**config.mk**
```make
export PLATFORM = asap7
export DESIGN_NAME = dff_c2sif_arb
export DESIGN_NICKNAME = d
export VERILOG_FILES = /design/src/rtl/dff_c2sif_arb.sv
export SDC_FILE = /design/constraint.sdc
export NUM_CORES = 1
export LEC_CHECK = 0
export ABC_AREA = 1
export BUFFER_PORTS_ARGS = -buffer_cell BUFx2_ASAP7_75t_R
export CELL_PAD_IN_SITES_DETAIL_PLACEMENT = 0
export CELL_PAD_IN_SITES_GLOBAL_PLACEMENT = 1
export CORE_UTILIZATION = 39
export CORNER = WC
export CTS_CLUSTER_DIAMETER = 30
export CTS_CLUSTER_SIZE = 16
export DETAILED_ROUTE_END_ITERATION = 7
export PLACE_DENSITY = 0.74
export REMOVE_ABC_BUFFERS = 1
export SYNTH_ARGS = -nofsm -noshare
export SYNTH_HDL_FRONTEND = slang
export SYNTH_SLANG_ARGS = --single-unit
```
**constraint.sdc**
```tcl
# times in ps, capacitances in fF
create_clock -name clk -period 310 [get_ports clk]
set_input_delay 15.5 -clock clk [delete_from_list [all_inputs] [get_ports clk]]
set_output_delay 15.5 -clock clk [all_outputs]
set_load 2 [all_outputs]
```
**src/rtl/dff_c2sif_arb.sv**
```systemverilog
// dff_c2sif_arb: round-robin arbiter that lets NREQ requesters share one
// external single-bit dff in committed bursts, and returns the dff response
// tagged with its owner.
//
// Ports:
//   clk        rising-edge clock
//   rst        asynchronous active-low reset
//   req        per-requester access request
//   len        per-requester burst length, LEN_W bits each (0 acts as 1)
//   din_in     per-requester data bit for the shared dff
//   gnt        registered one-hot grant
//   busy       high while a burst or the post-burst gap is in progress
//   din        data to the shared dff (0 when nothing is granted)
//   dout       shared dff output, one cycle behind din
//   dout_out   registered copy of dout
//   dout_vld   one-hot owner tag of dout_out
//   done       one-cycle pulse with the last dout_vld of a burst
module dff_c2sif_arb #(
    parameter int NREQ  = 2,
    parameter int LEN_W = 4,
    parameter int GAP   = 1
) (
    input  logic                  clk,
    input  logic                  rst,
    input  logic [NREQ-1:0]       req,
    input  logic [NREQ*LEN_W-1:0] len,
    input  logic [NREQ-1:0]       din_in,
    output logic [NREQ-1:0]       gnt,
    output logic                  busy,
    output logic                  din,
    input  logic                  dout,
    output logic                  dout_out,
    output logic [NREQ-1:0]       dout_vld,
    output logic [NREQ-1:0]       done
);

    localparam int IW = (NREQ > 2) ? 2 : 1;
    localparam logic [IW-1:0] LAST_RST = IW'(NREQ - 1);
    localparam logic [2:0] GAP_LD = 3'(GAP);

    typedef enum logic [1:0] {
        S_IDLE,
        S_BURST,
        S_GAP
    } state_t;

    state_t state_q, state_d;

    logic [NREQ-1:0]  gnt_q, gnt_d;
    logic [IW-1:0]    owner_q, owner_d;
    logic [IW-1:0]    last_q, last_d;
    logic [LEN_W-1:0] cnt_q, cnt_d;
    logic [2:0]       gap_q, gap_d;

    // Return pipeline: tag/last follow the driven bit through the dff
    // stage, vld/done/dout_out then line up with the registered response.
    logic [NREQ-1:0]  tag_q, tag_d;
    logic             tlast_q, tlast_d;
    logic             dout_out_q, dout_out_d;
    logic [NREQ-1:0]  vld_q, vld_d;
    logic [NREQ-1:0]  done_q, done_d;

    logic             found;
    logic [IW-1:0]    win;
    logic [IW-1:0]    cand;
    logic [LEN_W-1:0] win_len;

    // Round-robin search starting just after the previous winner.
    always_comb begin
        found = 1'b0;
        win   = last_q;
        cand  = last_q;
        for (int k = 1; k <= NREQ; k++) begin
            cand = IW'((int'(last_q) + k) % NREQ);
            if (!found && req[cand]) begin
                found = 1'b1;
                win   = cand;
            end
        end
    end

    always_comb begin
        win_len = '0;
        for (int i = 0; i < NREQ; i++) begin
            if (win == IW'(i)) begin
                win_len = len[i*LEN_W +: LEN_W];
            end
        end
    end

    always_comb begin
        state_d    = state_q;
        gnt_d      = gnt_q;
        owner_d    = owner_q;
        last_d     = last_q;
        cnt_d      = cnt_q;
        gap_d      = gap_q;
        tag_d      = gnt_q;
        tlast_d    = 1'b0;
        dout_out_d = dout;
        vld_d      = tag_q;
        done_d     = tag_q & {NREQ{tlast_q}};

        unique case (state_q)
            S_IDLE: begin
                if (found) begin
                    state_d = S_BURST;
                    gnt_d   = NREQ'(1) << win;
                    owner_d = win;
                    last_d  = win;
                    cnt_d   = (win_len == '0) ? LEN_W'(1) : win_len;
                end
            end
            S_BURST: begin
                cnt_d   = cnt_q - LEN_W'(1);
                tlast_d = (cnt_q == LEN_W'(1));
                if (cnt_q == LEN_W'(1)) begin
                    state_d = S_GAP;
                    gnt_d   = '0;
                    gap_d   = GAP_LD;
                end
            end
            S_GAP: begin
                gap_d = gap_q - 3'd1;
                if (gap_q == 3'd1) begin
                    state_d = S_IDLE;
                end
            end
            default: begin
                state_d = S_IDLE;
                gnt_d   = '0;
            end
        endcase
    end

    always_ff @(posedge clk or negedge rst) begin
        if (!rst) begin
            state_q    <= S_IDLE;
            gnt_q      <= '0;
            owner_q    <= '0;
            last_q     <= LAST_RST;
            cnt_q      <= '0;
            gap_q      <= '0;
            tag_q      <= '0;
            tlast_q    <= 1'b0;
            dout_out_q <= 1'b0;
            vld_q      <= '0;
            done_q     <= '0;
        end else begin
            state_q    <= state_d;
            gnt_q      <= gnt_d;
            owner_q    <= owner_d;
            last_q     <= last_d;
            cnt_q      <= cnt_d;
            gap_q      <= gap_d;
            tag_q      <= tag_d;
            tlast_q    <= tlast_d;
            dout_out_q <= dout_out_d;
            vld_q      <= vld_d;
            done_q     <= done_d;
        end
    end

    assign gnt      = gnt_q;
    assign busy     = (state_q != S_IDLE);
    assign din      = (|gnt_q) ? din_in[owner_q] : 1'b0;
    assign dout_out = dout_out_q;
    assign dout_vld = vld_q;
    assign done     = done_q;

endmodule
```
==> out/results.txt, run 1 <==
Fillers - 222
Largest family of logic cells by synthesized area - compound AO/OA/AOI/OAI gates
Crit. End Element - flop
Clk buf depth - 2
Flop pwr share - 0.322
Mapped Avg Cell Area - 0.1401 µm²
Worst Path Required - 358 ps
Root Buffer - BUFx2
Violated checks - setup timing
Max_cap viols - 0
RSZ-0062 raised after global routing - true
Ant diodes - 0
Compound-cell area share of the yosys netlist - 0.2134
Most frequent cells in the layout - 51 x BUFx2, 22 x INVx1, 21 x DFFASRHQNx1, 21 x TIEHIx1, 12 x NOR2x1
Fin worst setup slack - -4.687 ps
XOR/XNOR Fraction of Synth Area - 0.02910
Total track usage - 0.05789
Yosys reg bits - 21
Drt pass-1 iters - 2
Total power - 325.0 µW
Synth Warn # - 1
Highest clock rate - 3178 MHz
Via-per-instance ratio - 5.084
Vias - 1215
Type of origin of the critical path - flop
Clk_skew - 6.816 ps
Tcrit/Tclk final - 1.015
CP Data Arrival Time - 362 ps
Post-route ant nets - 0
Vias in the first global route - 1181
Mapped Area - 16.53 µm²
Yosys cell types - 24
Logic pwr share - 0.590
GP Congestion - 0.4949
Switching Share - 0.4005
Sequential area share after synthesis - 0.4815
Die area - 72.44 µm²
Internal power - 194.6 µW
Initial Utilization - 0.4109
Htree depth - 1
CP Max Fanout - 5
Adder-cell share of the synthesized area - 0
Tmin final - 314.7 ps
Cts bufs inserted - 3
Cell count after synthesis - 118
Hold Vio Cnt, Final - 0
CP startpoint - last_q
First-pass GRT wire length - 512 µm
Min-Delay Path Class - in2reg
Max IR drop VDD - 4246 µV
Final net count - 209
# rows - 23
Crit Path Class - reg2reg
Core area - 40.24 µm²
Psw - 130.2 µW
Drt first-iter violations - 3
Simple-Gate Fraction of Synth Area - 0.1905
Worst-path clk slew - 55 ps
Clock tree sinks - 21
Worst hold start - len[3]
Vert. Die Dim - 8.511 µm
Share of cells above drive strength 1 - 0.4093
Io pins - 24
Latest clock arrival within the worst-skew pair - 69 ps
Detailed Route WL - 304 µm
DR WL/cell - 1.272 µm
Die width - 8.511 µm
HPWL after DPL - 227.1 µm
Worst-Margin Slew - 133.2 ps
Clk pwr share - 0.088
Final global-route overflow total - 0
Max Slew Vio Count - 0
Max transition margin - 0.5838
Setup violators final - 4
Status - finished, violations left
Pleak - 0.2207 µW
Largest net degree at the start of global routing - 21
DRC viols - 0
Commonest non-fill, non-tap cell in the layout - BUFx2
PD cells - 14110 nW/µm²
Worst R2R Start - last_q
Port buffer count - 23
Area grow syn2layout - 39.33%
Sum Neg Setup Slack - -13.50 ps
TritonCTS clock tree - built
routing by layer:
layer / global-route usage / routed length [µm] / part of all wire
M7: 0 / 0 / 0
M6: 0 / 0 / 0
M5: 0.01813 / 8 / 0.026
M4: 0.02382 / 30 / 0.099
M3: 0.1234 / 160 / 0.53
M2: 0.1166 / 105 / 0.35
worst max-delay path, stage by stage (launching register included):
cell,delay (ps)
DFFASRHQNx1,90
BUFx3,39
INVx4,16
NAND2x2,29
NAND2x1,25
BUFx2,40
NOR2x1,22
AO21x1,33
through the flow:
step | area [µm²] | instances | hold WS [ps] | util | setup WS (ps)
after floorplan | 17.32 | 137 | -27.34 | - | -12.73
after global placement | 20.86 | 213 | 22.57 | 0.5185 | -0.7650
after detailed placement | 20.86 | 213 | 22.81 | 0.5185 | -2.167
after CTS | 22.35 | 232 | 0.07867 | 0.5554 | -6.604
after global routing | 23.04 | 239 | 1.855 | 0.5725 | -15.64
final | 23.04 | 239 | 2.472 | 0.5725 | -4.687
path summary, 6_finish.rpt:
| check | endpoint | slack, ps | depth (start not counted) |
|---|---|---|---|
| min in group asynchronous | last_q | 14 | 5 |
| max reg2reg | owner_q | -5 | 7 |
| max | owner_q | -5 | 7 |
| min reg2reg | dout_vld[0] | 76 | 1 |
| min | cnt_q[3] | 2 | 5 |
| max in group asynchronous | tag_q[1] | 220 | 5 |
power groups by stage:
stage	sequential, µW	clock (µW)	combinational [µW]
2_1_floorplan	110	0	131
3_3_place_gp	107	0	168
3_5_place_dp	107	0	170
4_1_cts	105	29.3	179
5_1_grt	106	30.9	202
6_report	105	28.5	192
cell type report:
type	count	area, µm²	area share
inverter	27	1.327	0.05759
tap	46	1.341	0.05823
sequential	21	7.961	0.3456
multi-input combinational	68	7.275	0.3158
timing repair buffer	52	3.922	0.1703
tie	21	0.9185	0.03987
clock buffer	4	0.2916	0.01266
synthesized netlist by cell type, drive strengths merged:
cell type | instances | share of area
OR2 | 1 | 0.0053
XOR2 | 3 | 0.029
OAI21 | 10 | 0.071
OA22 | 1 | 0.0088
AOI21 | 7 | 0.049
BUF | 1 | 0.0053
AO21 | 9 | 0.049
AND2 | 4 | 0.025
TIEHI | 1 | 0.0026
AND3 | 3 | 0.016
OR3 | 2 | 0.011
INV | 27 | 0.078
AND4 | 1 | 0.0071
OAI22 | 2 | 0.018
OA21 | 3 | 0.019
NAND2 | 8 | 0.049
NOR2 | 14 | 0.078
DFFASRHQN | 21 | 0.48
timing repair:
item                                    in CTS  in global routing
resized for setup                            4                  6
endpoints found under the hold margin       24                  1
endpoints found under the setup margin       6                 13
hold buffers                                12                  2
setup buffers                                3                  5
pin swaps                                    1                  1
logic make-up after synthesis:
kind of cell / after synthesis
DFF: 21
xor gates and xnor gates: 3
AOI/OAI and AO/OA: 32
buffers and inverters: 28
and+or+nand+nor: 33
other: 1
state kept, by name (all words and copies together) (netlist names):
register  count
done          2
tag_q         2
owner_q       1
tlast_q       1
dout_out      1
dout_vld      2
gnt           2
state_q       2
gap_q         3
last_q        1
cnt_q         4
Note: power is estimated with default switching activity, not from simulation.
==> run 2: changes to the inputs <==
--- a/config.mk
+++ b/config.mk
@@ -9,12 +9,13 @@
 export BUFFER_PORTS_ARGS = -buffer_cell BUFx2_ASAP7_75t_R
 export CELL_PAD_IN_SITES_DETAIL_PLACEMENT = 0
 export CELL_PAD_IN_SITES_GLOBAL_PLACEMENT = 1
-export CORE_UTILIZATION = 39
+export CORE_UTILIZATION = 41
 export CORNER = WC
+export CTS_BUF_LIST = BUFx4_ASAP7_75t_R
 export CTS_CLUSTER_DIAMETER = 30
 export CTS_CLUSTER_SIZE = 16
 export DETAILED_ROUTE_END_ITERATION = 7
-export PLACE_DENSITY = 0.74
+export PLACE_DENSITY = 0.77
 export REMOVE_ABC_BUFFERS = 1
 export SYNTH_ARGS = -nofsm -noshare
 export SYNTH_HDL_FRONTEND = slang
==> out/results.txt, run 2 (synthesized netlist as in run 1, its figures left out) <==
Worst-path clk slew - 36 ps (-19 ps)
Vias - 1178 (-3.0%)
Tmin final - 311.4 ps (-3.265 ps)
Max FFs per register - 4 (unchanged)
Total track usage - 0.05872 (+0.0008263)
Final global-route overflow total - 0 (unchanged)
CP Max Fanout - 5 (unchanged)
Highest clock rate - 3211 MHz (+1.0%)
Fin worst setup slack - -1.423 ps (+3.265 ps)
Clk pwr share - 0.103 (+0.015)
Critical path's slowest cell - DFFASRHQNx1
Largest net degree at the start of global routing - 21 (unchanged)
Post-route ant nets - 0 (unchanged)
Pleak - 0.2245 µW (+1.7%)
Buf/Inv on CP - 3 (unchanged)
Crit Path Class - reg2reg
HPWL after DPL - 227.3 µm (about the same)
TritonCTS clock tree - built
Clk_skew - 3.688 ps (-3.129 ps)
Most flop-heavy register - cnt_q
Setup violators final - 2 (-2)
Clk buf depth - 2 (unchanged)
Port buffer count - 23 (unchanged)
Io pins - 24 (unchanged)
Via-per-instance ratio - 4.992 (-1.8%)
Crit. End Element - flop
Drt first-iter violations - 35 (+32)
GP Congestion - 0.4860 (-1.8%)
Final net count - 206 (-1.4%)
Die area - 69.72 µm² (-3.7%)
DRT M2 WL - 117 µm (+11%)
Vias in the first global route - 1147 (-2.9%)
Max Slew Vio Count - 0 (unchanged)
Tcrit/Tclk final - 1.005 (-0.01053)
Ant diodes - 0 (unchanged)
Clock tree sinks - 21 (unchanged)
# rows - 23 (unchanged)
Flop pwr share - 0.317 (-0.005)
Max transition margin - 0.5620 (-0.02179)
Max IR drop VDD - 4340 µV (+2.2%)
Status - finished, violations left
Drt pass-1 iters - 2 (unchanged)
Psw - 130.7 µW (+0.42%)
Die width - 8.350 µm (-1.9%)
Commonest non-fill, non-tap cell in the layout - BUFx2
Fin util - 0.5886 (+0.01616)
Detailed Route WL - 298 µm (-2.0%)
Switching Share - 0.3949 (-0.005664)
Max_cap viols - 0 (unchanged)
DR WL/cell - 1.263 µm (-0.73%)
Area grow syn2layout - 39.68%
Most frequent cells in the layout - 42 x BUFx2, 22 x INVx1, 21 x DFFASRHQNx1, 21 x TIEHIx1, 12 x NOR2x1
Crit-path cells - BUFx3 -> INVx4 -> NAND2x2 -> NAND2x1 -> BUFx2 -> NOR2x1 -> AO21x1
Worst-Margin Slew - 140.1 ps (+6.971 ps)
Share of cells above drive strength 1 - 0.4053 (-0.004063)
RSZ-0062 raised after global routing - true
Core area - 39.23 µm² (-2.5%)
Cts bufs inserted - 3 (unchanged)
Biggest cell delay along the critical path - 86 ps (-4 ps)
Htree depth - 1 (unchanged)
Worst Path Required - 362 ps (+4 ps)
Initial Utilization - 0.4214 (+0.01053)
Vert. Die Dim - 8.350 µm (-1.9%)
Sum Neg Setup Slack - -2.119 ps (+11.38 ps)
First-pass GRT wire length - 516 µm (+0.78%)
Total power - 331.0 µW (+1.9%)
Design area - 23.09 µm² (+0.25%)
DRC viols - 0 (unchanged)
Violated checks - hold timing, setup timing
Latest clock arrival within the worst-skew pair - 75 ps (+6 ps)
Internal power - 200.1 µW (+2.8%)
M4 WL post-DR - 24 µm (-20%)
Routed wl M3 - 147 µm (-8.1%)
Logic pwr share - 0.580 (-0.010)
PD cells - 14330 nW/µm² (+1.6%)
CP Data Arrival Time - 363 ps (about the same)
Type of origin of the critical path - flop
Root Buffer - BUFx4
Top flop regs - cnt_q (4), gap_q (3)
Family with the most delay on the worst path - buffers and inverters
Hold Vio Cnt, Final - 2 (+2)
Final hold slack - -1.313 ps (-3.785 ps)
Min-Delay Path Class - in2reg
Cell area after placement - 20.94 µm² (+0.35%)
Fillers - 219 (-1.4%)
## run 2: cell types whose count changed in the layout (fill, tap and decap cells not counted), sizes merged
cell,previous run,this run
INV,27,28
BUF,56,52
## run 2: power groups by stage
stage | sequential (µW) | clock [µW] | combinational [µW]
floorplan | 110 | 0 | 131
global placement | 107 | 0 | 170
finish | 105 | 34.0 | 192
global route | 106 | 36.4 | 202
CTS | 106 | 34.9 | 186
detailed placement | 107 | 0 | 172
## run 2: cell type report
type,count,area (µm²),share of cell area
flip-flops and latches,21,7.961,0.3447
multi-input cells,68,7.334,0.3176
repair buffers,49,3.849,0.1667
well taps,46,1.341,0.05808
inverters,27,1.327,0.05745
tie cells,21,0.9185,0.03977
clock buffers,3,0.3062,0.01326
clock inverters,1,0.05832,0.002525
## run 2: layer usage
metal | part of all wire | track usage | vias up
M7 | 0 | 0 | -
M6 | 0 | 0 | 0
M5 | 0.027 | 0.01906 | 0
M4 | 0.081 | 0.01875 | 9
M3 | 0.49 | 0.1195 | 54
M2 | 0.39 | 0.1292 | 626
M1 | - | - | 489
## run 2: repair_timing
item / in CTS / in global routing
hold endpoints to repair: 25 / 0
pin swaps: 3 / 4
resized for setup: 7 / 5
setup buffers: 5 / 1
endpoints found under the setup margin: 5 / 12
hold buffers: 13 / 0
## run 2: worst register-to-register path: stages (launching register included)
cell and delay (ps):
DFFASRHQNx1 86, BUFx3 39, INVx4 18, NAND2x2 28
NAND2x1 24, BUFx2 39, NOR2x1 22, AO21x1 32
## run 2: final timing paths
check / slack (ps) / endpoint / startpoint / cells past startpoint
setup / recovery: -1 / last_q / last_q / 7
hold / removal: -1 / cnt_q[2] / len[2] / 5
setup reg to reg: -1 / last_q / last_q / 7
hold reg to reg: 76 / dout_vld[0] / tag_q[0] / 1
max in group asynchronous: 222 / tag_q[0] / rst / 5
min in group asynchronous: 10 / last_q / rst / 5
## run 2: through the flow
stage | setup WS, ps | cells
after CTS | -2.063 | 235
after global routing | -14.21 | 236
after floorplan | -12.73 | 137
after detailed placement | -2.396 | 213
after global placement | 2.536 | 213
final | -1.423 | 236
==> run 3: changes to the inputs <==
--- a/config.mk
+++ b/config.mk
@@ -9,13 +9,13 @@
 export BUFFER_PORTS_ARGS = -buffer_cell BUFx2_ASAP7_75t_R
 export CELL_PAD_IN_SITES_DETAIL_PLACEMENT = 0
 export CELL_PAD_IN_SITES_GLOBAL_PLACEMENT = 1
-export CORE_UTILIZATION = 41
+export CORE_UTILIZATION = 45
 export CORNER = WC
 export CTS_BUF_LIST = BUFx4_ASAP7_75t_R
 export CTS_CLUSTER_DIAMETER = 30
 export CTS_CLUSTER_SIZE = 16
 export DETAILED_ROUTE_END_ITERATION = 7
-export PLACE_DENSITY = 0.77
+export PLACE_DENSITY = 0.8
 export REMOVE_ABC_BUFFERS = 1
 export SYNTH_ARGS = -nofsm -noshare
 export SYNTH_HDL_FRONTEND = slang
==> constraint.sdc (replaced) <==
# times in ps, capacitances in fF
create_clock -name clk -period 340 [get_ports clk]
set_input_delay 17 -clock clk [delete_from_list [all_inputs] [get_ports clk]]
set_output_delay 17 -clock clk [all_outputs]
set_load 2 [all_outputs]
==> out/results.txt, run 3 (synthesized netlist as in run 1, its figures left out) <==
Fillers - 223 (+1.8%)
# rows - 22 (-4.3%)
FF/Latch Area - 7.961 µm² (unchanged)
Post-route ant nets - 0 (unchanged)
Routed wl M3 - 163 µm (+11%)
Most flop-heavy register - cnt_q
Ant diodes - 0 (unchanged)
Critical path's slowest cell - DFFASRHQNx1
RSZ-0062 raised after global routing - false
Top flop regs - cnt_q (4), gap_q (3)
Detailed Route WL - 306 µm (+2.7%)
Hold Vio Cnt, Final - 0 (-2)
Most frequent CP cell - NOR2x1
TritonCTS clock tree - built
Latest clock arrival within the worst-skew pair - 75 ps (about the same)
CP Data Arrival Time - 373 ps (+10 ps)
DP Cell Count - 207 (-2.8%)
GP Congestion - 0.5032 (+3.5%)
Most frequent cells in the layout - 39 x BUFx2, 24 x INVx1, 21 x DFFASRHQNx1, 21 x TIEHIx1, 13 x NOR2x1
Final net count - 197 (-4.4%)
First-pass GRT wire length - 515 µm (-0.19%)
Max_cap viols - 0 (unchanged)
Drt pass-1 iters - 2 (unchanged)
Worst-Margin Slew - 138.5 ps (-1.671 ps)
Root Buffer - BUFx4
DRC viols - 0 (unchanged)
PD cells - 12830 nW/µm² (-10%)
Sum Neg Setup Slack - 0 ps (+2.119 ps)
Crit. End Element - flop
Area grow syn2layout - 32.45%
Initial Utilization - 0.4644 (+0.04298)
Vias in the first global route - 1193 (+4.0%)
M4 WL post-DR - 20 µm (-17%)
Htree depth - 1 (unchanged)
Max IR drop VDD - 3221 µV (-26%)
Final std cells w/o fill - 225 (-4.7%)
Largest net degree at the start of global routing - 21 (unchanged)
Port buffer count - 23 (unchanged)
Commonest non-fill, non-tap cell in the layout - BUFx2
Vias - 1180 (+0.17%)
Drt first-iter violations - 5 (-86%)
Io pins - 24 (unchanged)
Cts bufs inserted - 3 (unchanged)
Final hold slack - 0.7681 ps (+2.081 ps)
Area of the multi-input gates - 7.159 µm² (-2.4%)
Type of origin of the critical path - flop
Tcrit/Tclk final - 0.9641 (-0.04047)
Die area - 64.98 µm² (-6.8%)
DR WL/cell - 1.360 µm (+7.7%)
CP Max Fanout - 7 (+2)
HPWL after DPL - 227.8 µm (+0.22%)
Crit Path Class - reg2reg
Worst-path clk slew - 35 ps (about the same)
Highest clock rate - 3051 MHz (-5.0%)
Biggest cell delay along the critical path - 114 ps (+28 ps)
Min-Delay Path Class - in2reg
Core area - 35.60 µm² (-9.3%)
Total track usage - 0.06292 (+0.004200)
Pleak - 0.2027 µW (-9.7%)
Clk buf depth - 2 (unchanged)
Share of cells above drive strength 1 - 0.3536 (-0.05167)
Tmin final - 327.8 ps (+16.38 ps)
Status - complete, no violations
Die width - 8.061 µm (-3.5%)
DRT M2 WL - 102 µm (-13%)
Setup violators final - 0 (-2)
Clock tree sinks - 21 (unchanged)
Max FFs per register - 4 (unchanged)
Max Slew Vio Count - 0 (unchanged)
Final global-route overflow total - 0 (unchanged)
Clk_skew - 3.654 ps (-0.03348 ps)
Via-per-instance ratio - 5.244 (+5.1%)
Max transition margin - 0.5673 (+0.005221)
Vert. Die Dim - 8.061 µm (-3.5%)
Crit-path cells - BUFx3 -> NOR2x2 -> INVx4 -> NOR2x1 -> NOR2x1 -> OAI22x1
Worst Path Required - 385 ps (+24 ps)
==> run 3: stage by stage <==
stage	utilization	setup slack, ps	instance area (µm²)	power, µW
global route	0.6151	3.051	21.90	293.1
CTS	0.6085	1.232	21.67	278.7
floorplan	-	17.27	17.32	219.2
finish	0.6151	12.20	21.90	281.1
detailed placement	0.5758	14.47	20.50	246.7
global placement	0.5758	17.75	20.50	245.0
==> run 3: metal layers <==
metal | track usage | up-vias | part of all wire
M1 | - | 471 | -
M2 | 0.1170 | 619 | 0.33
M3 | 0.1389 | 68 | 0.53
M4 | 0.01762 | 22 | 0.065
M5 | 0.03305 | 0 | 0.065
M6 | 0 | 0 | 0
M7 | 0 | - | 0
==> run 3: final cells by class <==
type / instances / area share
Clock inverter: 1 / 0.002663
Multi-Input combinational cell: 68 / 0.3269
Clock buffer: 3 / 0.01398
Tie cell: 21 / 0.04194
Tap cell: 44 / 0.05859
Timing Repair Buffer: 40 / 0.1338
Inverter: 27 / 0.05859
Sequential cell: 21 / 0.3635
==> run 3: power by group <==
part	total [µW]	leakage (µW)	internal, µW	switching, µW
registers	99.7	0.0471	82.9	16.8
clock network	30.7	0.00566	13.1	17.5
logic	151	0.150	71.2	79.3
==> run 3: repair_timing <==
| action | in CTS | in global routing |
|---|---|---|
| hold buffers | 11 | 0 |
| gates resized for setup | 0 | 0 |
| setup buffers | 0 | 3 |
| hold endpoints to repair | 23 | 0 |
| endpoints found under the setup margin | 0 | 2 |
==> run 3: worst paths after layout <==
kind / from / to / slack (ps) / depth (start not counted)
worst max-delay path: state_q[0] / gnt[1] / 12 / 6
worst min-delay path: len[3] / cnt_q[3] / 0.8 / 5
worst max register to register: state_q[0] / gnt[1] / 12 / 6
worst min register to register: tag_q[0] / dout_vld[0] / 77 / 1
max in group asynchronous: rst / gap_q[0] / 252 / 5
min in group asynchronous: rst / last_q / 12 / 5
==> run 3: critical path: cells and delay by family, from the launching register on <==
family | cells | cell delay (ps)
AOI/OAI and AO/OA | 1 | 24
and+or+nand+nor | 3 | 85
DFF | 1 | 114
buffers and inverters | 2 | 73
